===== src/rtl/multicycle_control_fsm.sv =====
// rtl/multicycle_control_fsm.sv - Moore control FSM for the multicycle RV32I core
module multicycle_control_fsm #(
    parameter int COUNT_WIDTH     = 32,
    parameter bit HALT_ON_ILLEGAL = 1'b1
) (
    input  logic                   clockCPU,
    input  logic                   reset,
    input  logic [31:0]            iInst,
    output logic                   oRegWrite,
    output logic                   oALUSrcA,
    output logic [1:0]             oALUSrcB,
    output logic                   oMemRead,
    output logic                   oMemWrite,
    output logic                   oMemtoReg,
    output logic                   oIoD,
    output logic                   oIRWrite,
    output logic                   oPCWrite,
    output logic                   oPCWriteCond,
    output logic [1:0]             oALUOp,
    output logic                   oPCSource,
    output logic [3:0]             oState,
    output logic                   oIllegal,
    output logic [COUNT_WIDTH-1:0] oCycleCount,
    output logic [COUNT_WIDTH-1:0] oInstrCount
);

    localparam logic [3:0] S_FETCH    = 4'd0;
    localparam logic [3:0] S_DECODE   = 4'd1;
    localparam logic [3:0] S_MEMADR   = 4'd2;
    localparam logic [3:0] S_MEMREAD  = 4'd3;
    localparam logic [3:0] S_MEMWB    = 4'd4;
    localparam logic [3:0] S_MEMWRITE = 4'd5;
    localparam logic [3:0] S_EXEC_R   = 4'd6;
    localparam logic [3:0] S_EXEC_I   = 4'd7;
    localparam logic [3:0] S_ALUWB    = 4'd8;
    localparam logic [3:0] S_BRANCH   = 4'd9;
    localparam logic [3:0] S_ILLEGAL  = 4'd10;

    localparam logic [6:0] OP_LOAD  = 7'b0000011;
    localparam logic [6:0] OP_STORE = 7'b0100011;
    localparam logic [6:0] OP_RTYPE = 7'b0110011;
    localparam logic [6:0] OP_ITYPE = 7'b0010011;
    localparam logic [6:0] OP_BEQ   = 7'b1100011;

    logic [3:0]             r_state;
    logic [3:0]             w_next;
    logic [COUNT_WIDTH-1:0] r_cycle;
    logic [COUNT_WIDTH-1:0] r_instr;
    logic [6:0]             w_opcode;
    logic                   w_unused_inst;
    logic                   w_retire;

    // funct3/funct7/register fields are not decoded by this unit
    assign w_opcode      = iInst[6:0];
    assign w_unused_inst = ^iInst[31:7];

    always_ff @(posedge clockCPU or posedge reset) begin
        if (reset) begin
            r_state <= S_FETCH;
        end else begin
            r_state <= w_next;
        end
    end

    always_comb begin
        w_next = S_FETCH;
        case (r_state)
            S_FETCH:  w_next = S_DECODE;
            S_DECODE: begin
                case (w_opcode)
                    OP_LOAD, OP_STORE: w_next = S_MEMADR;
                    OP_RTYPE:          w_next = S_EXEC_R;
                    OP_ITYPE:          w_next = S_EXEC_I;
                    OP_BEQ:            w_next = S_BRANCH;
                    default:           w_next = HALT_ON_ILLEGAL ? S_ILLEGAL : S_FETCH;
                endcase
            end
            S_MEMADR:   w_next = (w_opcode == OP_LOAD) ? S_MEMREAD : S_MEMWRITE;
            S_MEMREAD:  w_next = S_MEMWB;
            S_EXEC_R:   w_next = S_ALUWB;
            S_EXEC_I:   w_next = S_ALUWB;
            S_ILLEGAL:  w_next = S_ILLEGAL;
            default:    w_next = S_FETCH;
        endcase
    end

    // Reset overrides the FETCH decode so no strobe is seen while reset is high
    always_comb begin
        oRegWrite    = 1'b0;
        oALUSrcA     = 1'b0;
        oALUSrcB     = 2'b00;
        oMemRead     = 1'b0;
        oMemWrite    = 1'b0;
        oMemtoReg    = 1'b0;
        oIoD         = 1'b0;
        oIRWrite     = 1'b0;
        oPCWrite     = 1'b0;
        oPCWriteCond = 1'b0;
        oALUOp       = 2'b00;
        oPCSource    = 1'b0;
        if (!reset) begin
            case (r_state)
                S_FETCH: begin
                    oMemRead = 1'b1;
                    oIRWrite = 1'b1;
                    oALUSrcB = 2'b01;
                    oPCWrite = 1'b1;
                end
                S_DECODE: oALUSrcB = 2'b10;
                S_MEMADR: begin
                    oALUSrcA = 1'b1;
                    oALUSrcB = 2'b10;
                end
                S_MEMREAD: begin
                    oMemRead = 1'b1;
                    oIoD     = 1'b1;
                end
                S_MEMWB: begin
                    oRegWrite = 1'b1;
                    oMemtoReg = 1'b1;
                end
                S_MEMWRITE: begin
                    oMemWrite = 1'b1;
                    oIoD      = 1'b1;
                end
                S_EXEC_R: begin
                    oALUSrcA = 1'b1;
                    oALUOp   = 2'b10;
                end
                S_EXEC_I: begin
                    oALUSrcA = 1'b1;
                    oALUSrcB = 2'b10;
                    oALUOp   = 2'b11;
                end
                S_ALUWB: oRegWrite = 1'b1;
                S_BRANCH: begin
                    oALUSrcA     = 1'b1;
                    oALUOp       = 2'b01;
                    oPCWriteCond = 1'b1;
                    oPCSource    = 1'b1;
                end
                default: ;
            endcase
        end
    end

    assign w_retire = (r_state == S_MEMWB) || (r_state == S_MEMWRITE) ||
                      (r_state == S_ALUWB) || (r_state == S_BRANCH);

    always_ff @(posedge clockCPU or posedge reset) begin
        if (reset) begin
            r_cycle <= '0;
            r_instr <= '0;
        end else begin
            if (r_state != S_ILLEGAL) begin
                r_cycle <= r_cycle + COUNT_WIDTH'(1);
            end
            if (w_retire) begin
                r_instr <= r_instr + COUNT_WIDTH'(1);
            end
        end
    end

    assign oState      = r_state;
    assign oIllegal    = (r_state == S_ILLEGAL);
    assign oCycleCount = r_cycle;
    assign oInstrCount = r_instr;

endmodule

===== config.mk =====
export PLATFORM = ihp-sg13g2
export DESIGN_NAME = multicycle_control_fsm
export DESIGN_NICKNAME = d
export VERILOG_FILES = /design/src/rtl/multicycle_control_fsm.sv
export SDC_FILE = /design/constraint.sdc
export NUM_CORES = 1
export LEC_CHECK = 0
export BUFFER_PORTS_ARGS = -buffer_cell sg13g2_buf_4
export CAP_MARGIN = 20
export CELL_PAD_IN_SITES_DETAIL_PLACEMENT = 0
export CELL_PAD_IN_SITES_GLOBAL_PLACEMENT = 1
export CORE_ASPECT_RATIO = 0.6
export CORE_UTILIZATION = 40
export CTS_CLUSTER_DIAMETER = 40
export CTS_CLUSTER_SIZE = 7
export DETAILED_ROUTE_END_ITERATION = 7
export GPL_TIMING_DRIVEN = 0
export PLACE_DENSITY_LB_ADDON = 0.1
export RECOVER_POWER = 25
export SYNTH_ARGS = -nofsm -noshare
export SYNTH_HDL_FRONTEND = slang
export SYNTH_SLANG_ARGS = --single-unit

===== constraint.sdc =====
create_clock -name clockCPU -period 2.4 [get_ports clockCPU]
set_input_delay 0.24 -clock clockCPU [delete_from_list [all_inputs] [get_ports clockCPU]]
set_output_delay 0.24 -clock clockCPU [all_outputs]
set_load 0.02 [all_outputs]

=== After elaboration in Yosys (flattened, before gate mapping) ===
Cells that the tools add are included.
W data, S select, Z words.

* Register bits after elaboration: 68
* Bits of input ports: 34
* Output and inout port bits: 83
* Logic and storage cells: 55

* $add $sub $neg: 2
* Equality and inequality tests: 16
* Muxes and demuxes: 23
* Reduce and logical (&&, ||, !) cells: 11

{| class="wikitable"
|+ Operators by type and width
! cell !! count
|-
| $add A32 B1 Y32 const B || 2
|-
| $pmux W4 S6 || 1
|-
| $eq A4 B3 Y1 const B || 4
|-
| $mux W1 || 16
|-
| $pmux W4 S4 || 1
|-
| $eq A7 B6 Y1 const B || 2
|-
| $eq A4 B4 Y1 const B || 3
|-
| $reduce_or A2 Y1 || 5
|-
| $eq A4 B2 Y1 const B || 2
|-
| $eq A7 B2 Y1 const B || 1
|-
| $eq A7 B5 Y1 const B || 1
|-
| $eq A7 B7 Y1 const B || 1
|-
| $pmux W2 S3 || 1
|-
| $eq A4 B1 Y1 const B || 1
|-
| $logic_not A4 Y1 || 1
|-
| $mux W2 || 2
|-
| $ne A4 B4 Y1 const B || 1
|-
| $pmux W2 S2 || 1
|-
| $reduce_or A4 Y1 || 1
|-
| $logic_or A1 B1 Y1 || 3
|-
| $mux W3 || 1
|-
| $reduce_or A3 Y1 || 1
|}

=== Longest topological paths before layout ===
Gate-level depths: netlist (run 1).

* Depth in word-level cells: 4
* Depth in mapped cells: 7
* Depth with buffers taken out: 5

=== Worst setup path before layout (run 1) ===
Ideal clock, no wire load.

* Path kind: input to output
* From: input port reset
* To: output port oIoD
* Arrival: 1,909 ps
* Data required time: 2,160 ps
* Slack: 251 ps
* Stages on the path: 4
* Cells stage by stage: buf_1 inv_1 nand2_1 nor3_1

* Word-level cells in the longest chain between the ends: 1

{| class="wikitable"
|+ Ends and longest elaborated chain
! what !! line !! RTL
|-
| from (decl) || 7 || <nowiki>input logic reset,</nowiki>
|-
| $mux W1 || 101 || <nowiki>if (!reset) begin</nowiki>
|-
| to (decl) || 15 || <nowiki>output logic oIoD,</nowiki>
|}

Every way passes these cells.

=== Worst setup path in the final report (run 1) ===
* From: register r_state[2], in the netlist oState[2]
* To: register r_cycle[28], in the netlist oCycleCount[28]

* Word-level cells in the longest chain between the ends: 1

{| class="wikitable"
|+ Ends and longest elaborated chain
! what !! line !! RTL
|-
| from (decl) || 45 || <nowiki>logic [3:0] r_state;</nowiki>
|-
| from (signal assigned) || 61 || <nowiki>r_state <= w_next;</nowiki>
|-
| $ne A4 B4 Y1 || 155 || <nowiki>if (r_state != S_ILLEGAL) begin</nowiki>
|-
| to (signal assigned) || 156 || <nowiki>r_cycle <= r_cycle + COUNT_WIDTH'(1);</nowiki>
|-
| to (decl) || 47 || <nowiki>logic [COUNT_WIDTH-1:0] r_cycle;</nowiki>
|}

Every way passes these cells.
A chain may end at the register's enable or synchronous reset.

==> run_results.csv, run 1 <==
group,metric,value,unit
yosys,syn_inst,301,
finish,syn2layout_area_growth,39.1,%
detailed_routing,drc,0,
cts,cts_setup_buffers,0,
cts,numCtsBuffers,17,
placement,dp_cells,412,
global_route,track_usage,0.0645,
sta,slew_violations,0,
worst_hold_path,whs_path_depth,3,
global_route,antenna_found_initial,0,
worst_setup_path,cpMostUsedCell,"buf_1",
yosys,synthTopCellsByArea,"dfrbpq_1, xnor2_1, xor2_1",
sta,max_slew_margin,0.870,
detailed_routing,route.metal3.wl,5.25,mm
worst_setup_path,critPathCaptureType,"flip-flop",
floorplan,ioPinCount,117,
yosys,synth_area,5820,um^2
power_and_ir_drop,p_leak,0.437,uW
detailed_routing,route.metal4.wl,41,um
worst_setup_path,critPathMaxFanout,8,
power_and_ir_drop,power,3910,uW
cts,clk_latency,290,ps
cts,cts_tree,"done",
sta,drv_fanout,1,
yosys,avgSynthCellArea,19.3,um^2
yosys,ys_seq_area_frac,0.572,
finish,fill_cells,754,
worst_setup_path,cp_slowest_stage_delay,200,ps
finish,regArea,3330,um^2
floorplan,tap_cells,0,
finish,drive_gt1_frac,0.261,
cts,cts_resized,0,
detailed_routing,metal2Wirelength,5.76,mm
finish,multiInputGateArea,2350,um^2
worst_setup_path,cp_slowest_cell,"dfrbpq_1",
floorplan,die_height,128,um
floorplan,die_w,191,um
floorplan,coreArea,14100,um^2
detailed_routing,vias_per_cell,5.54,
sta,skew,8.82,ps
sta,rsz0062_at_grt,"false",
cts,cts_root_buf,"buf_8",
worst_setup_path,crit_path_cell_trace,"buf_2 > buf_1 > nor2b_1 > a21oi_2 > buf_1 > nand4_1 > buf_2 > buf_1 > nor4_1 > xor2_1",
placement,gp_congestion,0.479,
finish,finalNonFillerCells,441,
yosys,yosys_most_used_dff,"dfrbpq_1",
cts,clock-sinks,68,
detailed_routing,drt_iter0_drc,117,
detailed_routing,firstDrtPassIters,4,
run,cap_violations,0,
sta,fin_ws,694,ps
placement,dp_hpwl,8.90,mm
worst_setup_path,r2r_cells,10,
power_and_ir_drop,p_per_area,484,nW/um^2
detailed_routing,ant_nets,0,
finish,mostFrequentLayoutCell,"buf_4",
global_route,grt_max_degree,17,
worst_hold_path,hold_class,"input port to flip-flop",
worst_setup_path,required,2570,ps
cts,htreeDepth,4,
worst_setup_path,path_class,"flip-flop to flip-flop",
detailed_routing,post_drt_wl_per_cell,25.0,um
global_route,grt_pass1_wl,17.5,mm
floorplan,rows,24,
worst_setup_path,critPathArrivalTime,1880,ps
detailed_routing,vias,2442,
cts,holdBufCountCts,0,
yosys,synth.top_cell.area_share,0.572,
yosys,synth_nets,335,
global_route,grt_overflow,0,
placement,dpl_worst_slack,678,ps
sta,hold_viol,0,
finish,fin_nets,465,
sta,fin_crit,1710,ps
finish,antenna_cells,0,
yosys,yosys_warnings,1,
sta,setup_viol,0,
detailed_routing,drt-total-wl,11.0,mm
yosys,synth-seq-cells,68,
finish,most-common-layout-cells,"buf_4, dfrbpq_1, xnor2_1",
sta,tightest_slew,325,ps
yosys,ys_types,26,
outcome,failed_checks,"fanout limit",
global_route,grt_pass1_vias,2725,
yosys,yosysTopAreaCell,"dfrbpq_1",
placement,io_buffers,90,
outcome,outcome,"finished, violations left",
cts,clk_pin_slew,30,ps
sta,fin_crit_sh,0.711,
cts,clockBufferDepth,2,
floorplan,start_util,0.414,
floorplan,die_area,24500,um^2
sta,fmax,586,MHz
worst_setup_path,worstSetupStartpointType,"flip-flop",
power_and_ir_drop,ir_drop,0.00336,V
sta,tns,0,ps
cells in the mapped netlist, types with 5 or more instances:
library cell	count
inv_1	10
nor3_1	12
a21oi_1	8
nor2_1	18
dfrbpq_1	68
nor4_1	7
nand3_1	18
nand2_1	26
nand4_1	15
nor2b_1	5
and4_1	6
and2_1	5
buf_1	7
xnor2_1	47
xor2_1	20
nand2b_1	5
registers in the layout, summed over array words and instances, names as in the netlist:
signal / cells
oInstrCount: 32
oState: 4
oCycleCount: 32
through the flow:
step / utilization / cell area [um^2] / hold slack [ps]
after floorplan: - / 5820 / 316
after global placement: 0.507 / 7130 / 272
after detailed placement: 0.518 / 7280 / 272
after CTS: 0.575 / 8090 / 170
after global routing: 0.575 / 8090 / 198
final: 0.575 / 8090 / 192
metal layers:
metal	vias up	track usage	share of wire
Metal1	1346	-	-
Metal2	1084	0.154	0.52
Metal3	12	0.110	0.47
Metal4	0	0	0.0037
Metal5	-	0	0
final cells by class:
type,instances,share of cell area
Sequential cell,68,0.412
Multi-Input combinational cell,212,0.290
Timing Repair Buffer,111,0.180
Clock buffer,17,0.0926
Buffer,11,0.0108
Clock inverter,12,0.00807
Inverter,10,0.00672
kinds of logic (layout without fill, tap and decap cells):
| family | Yosys count | after routing | share of synthesized area |
|---|---|---|---|
| DFF | 68 | 68 | 0.572 |
| and+or+nand+nor | 132 | 132 | 0.215 |
| AOI/OAI and AO/OA | 13 | 13 | 0.0212 |
| buffers and inverters | 21 | 161 | 0.0243 |
| xor gates and xnor gates | 67 | 67 | 0.167 |
where the power goes:
group | total, uW | internal (uW) | switching (uW)
Clock | 1410 | 1010 | 402
Sequential | 1820 | 1730 | 98.1
Combinational | 677 | 328 | 349
Total | 3910 | 3060 | 850
final timing paths:
path / from / end / slack (ps)
max: oState[2]$_DFF_PP0_ / oCycleCount[28]$_DFFE_PP0P_ / 690
min: iInst[4] / oState[2]$_DFF_PP0_ / 190
max reg2reg: oState[2]$_DFF_PP0_ / oCycleCount[28]$_DFFE_PP0P_ / 690
min reg2reg: oCycleCount[31]$_DFFE_PP0P_ / oCycleCount[31]$_DFFE_PP0P_ / 280
max in group asynchronous: reset / oInstrCount[4]$_DFFE_PP0P_ / 1360
min in group asynchronous: reset / oCycleCount[22]$_DFFE_PP0P_ / 480
worst max-delay path, delay by kind of cell, from the launching register on:
kind | cells | cell delay, ps
AO/OA/AOI/OAI | 1 | 110
XOR/XNOR | 1 | 130
buffers and inverters | 5 | 700
flip-flops | 1 | 200
AND/OR/NAND/NOR | 3 | 450
Note: power is estimated with default switching activity, not from simulation.
==> run 2: changes to the inputs <==
==> constraint.sdc (replaced) <==
create_clock -name clockCPU -period 1.6 [get_ports clockCPU]
set_input_delay 0.16 -clock clockCPU [delete_from_list [all_inputs] [get_ports clockCPU]]
set_output_delay 0.16 -clock clockCPU [all_outputs]
set_load 0.02 [all_outputs]
==> run 2 against run 1 <==
The run still ends with fanout limit unresolved. Register-to-register slack got worse by 570 ps. Design area rose by 0.45%. Die area did not move. Hold slack got worse by 110 ps. Via count rose by 1.4%. Largest cell class unchanged. Largest power group unchanged. Highest routed layer unchanged.
==> run_results.csv, run 2 (same netlist as run 1, synthesis figures left out) <==
group,metric,value,unit
floorplan,ioPinCount,117,
worst_setup_path,path_class,"flip-flop to primary output",
outcome,outcome,"finished, violations left",
worst_setup_path,critPathArrivalTime,1330,ps
sta,hold_viol,0,
floorplan,tap_cells,0,
worst_setup_path,critPathMaxFanout,8,
global_route,grt_pass1_wl,17.8,mm
sta,setup_viol,0,
cts,cts_tree,"done",
placement,dpl_worst_slack,-167,ps
global_route,track_usage,0.0653,
cts,holdBufCountCts,0,
detailed_routing,firstDrtPassIters,4,
detailed_routing,ant_nets,0,
placement,place_area,7280,um^2
worst_setup_path,cpMostUsedCell,"buf_1",
floorplan,start_util,0.414,
cts,clockBufferDepth,2,
outcome,failed_checks,"fanout limit",
floorplan,rows,24,
sta,fin_crit_sh,0.932,
worst_setup_path,cp_slowest_stage_delay,220,ps
cts,clock-sinks,68,
sta,tns,0,ps
power_and_ir_drop,ir_drop,0.00768,V
worst_hold_path,hold_class,"input port to flip-flop",
worst_setup_path,critPathBufInv,4,
sta,max_slew_margin,0.879,
global_route,antenna_found_initial,0,
placement,io_buffers,90,
cts,htreeDepth,4,
finish,most-common-layout-cells,"buf_4, dfrbpq_1, xnor2_1",
floorplan,die_height,128,um
floorplan,die_area,24500,um^2
sta,drv_fanout,1,
finish,drive_gt1_frac,0.281,
finish,fin_nets,465,
cts,clk_pin_slew,30,ps
detailed_routing,vias,2476,
sta,skew,5.74,ps
global_route,grt_pass1_vias,2748,
sta,fin_ws,109,ps
finish,design_area,8130,um^2
power_and_ir_drop,p_leak,0.435,uW
finish,final_util,0.578,
detailed_routing,post_drt_wl_per_cell,25.5,um
cts,clk_latency,290,ps
placement,gp_congestion,0.499,
worst_setup_path,crit_family,"buffers and inverters",
floorplan,coreArea,14100,um^2
global_route,grt_max_degree,17,
global_route,grt_overflow,0,
sta,holdWs,80.8,ps
finish,mostFrequentLayoutCell,"buf_4",
floorplan,die_w,191,um
cts,numCtsBuffers,17,
sta,slew_violations,0,
cts,cts_root_buf,"buf_8",
finish,syn2layout_area_growth,39.7,%
detailed_routing,drt-total-wl,11.3,mm
worst_setup_path,critPathCaptureType,"primary output",
worst_setup_path,worstSetupStartpointType,"flip-flop",
worst_setup_path,crit_path_cell_trace,"buf_1 > buf_2 > or2_2 > nor4_2 > buf_1 > buf_4",
sta,fin_crit,1490,ps
power_and_ir_drop,p_per_area,724,nW/um^2
finish,antenna_cells,0,
sta,tightest_slew,304,ps
cts,cts_setup_buffers,0,
detailed_routing,drt_iter0_drc,119,
placement,dp_hpwl,8.92,mm
worst_setup_path,cp_slowest_cell,"dfrbpq_1",
worst_setup_path,required,1440,ps
detailed_routing,vias_per_cell,5.61,
detailed_routing,drc,0,
run,cap_violations,0,
sta,fmax,671,MHz
[run 2: power by group]
group          internal, uW  total (uW)  switching (uW)
Clock                  1510        2100             589
Combinational           500        1050             546
Sequential             2590        2740             150
Total                  4600        5890            1280
[run 2: through the flow]
step / power (uW) / cells
2_1_floorplan: 3280 / 301
3_3_place_gp: 3750 / 391
3_5_place_dp: 3800 / 412
4_1_cts: 5940 / 441
5_1_grt: 6110 / 441
6_report: 5890 / 441
[run 2: worst min-delay path, cell delays in order]
cell and delay [ps]:
buf_4 70, a21oi_1 60, nor3_1 40
[run 2: repair_timing]
action,in CTS,in global routing
pin swaps,0,2
gates resized for setup,6,8
endpoints found under the setup margin,17,18
[run 2: per-layer routing]
layer / part of all wire / vias to the layer above / global-route usage / routed length, um
Metal1: - / 1352 / - / -
Metal2: 0.52 / 1108 / 0.155 / 5880
Metal3: 0.47 / 16 / 0.111 / 5330
Metal4: 0.0050 / 0 / 0 / 56
Metal5: 0 / - / 0 / 0
[run 2: final timing paths]
check	from	endpoint	slack, ps	depth (start not counted)
max	oState[3]$_DFF_PP0_	oALUSrcB[0]	110	6
min	iInst[4]	oState[2]$_DFF_PP0_	80	3
max reg2reg	oState[2]$_DFF_PP0_	oCycleCount[31]$_DFFE_PP0P_	120	10
min reg2reg	oCycleCount[31]$_DFFE_PP0P_	oCycleCount[31]$_DFFE_PP0P_	270	1
max in group asynchronous	reset	oInstrCount[16]$_DFFE_PP0P_	600	6
min in group asynchronous	reset	oCycleCount[22]$_DFFE_PP0P_	380	4
[run 2: final cells by class]
class                   instances  area, um^2
fillers                       753        5930
flip-flops and latches         68        3330
multi-input cells             212        2390
repair buffers                111        1450
clock buffers                  17         749
plain buffers                  11        87.1
clock inverters                12        65.3
inverters                      10        56.2
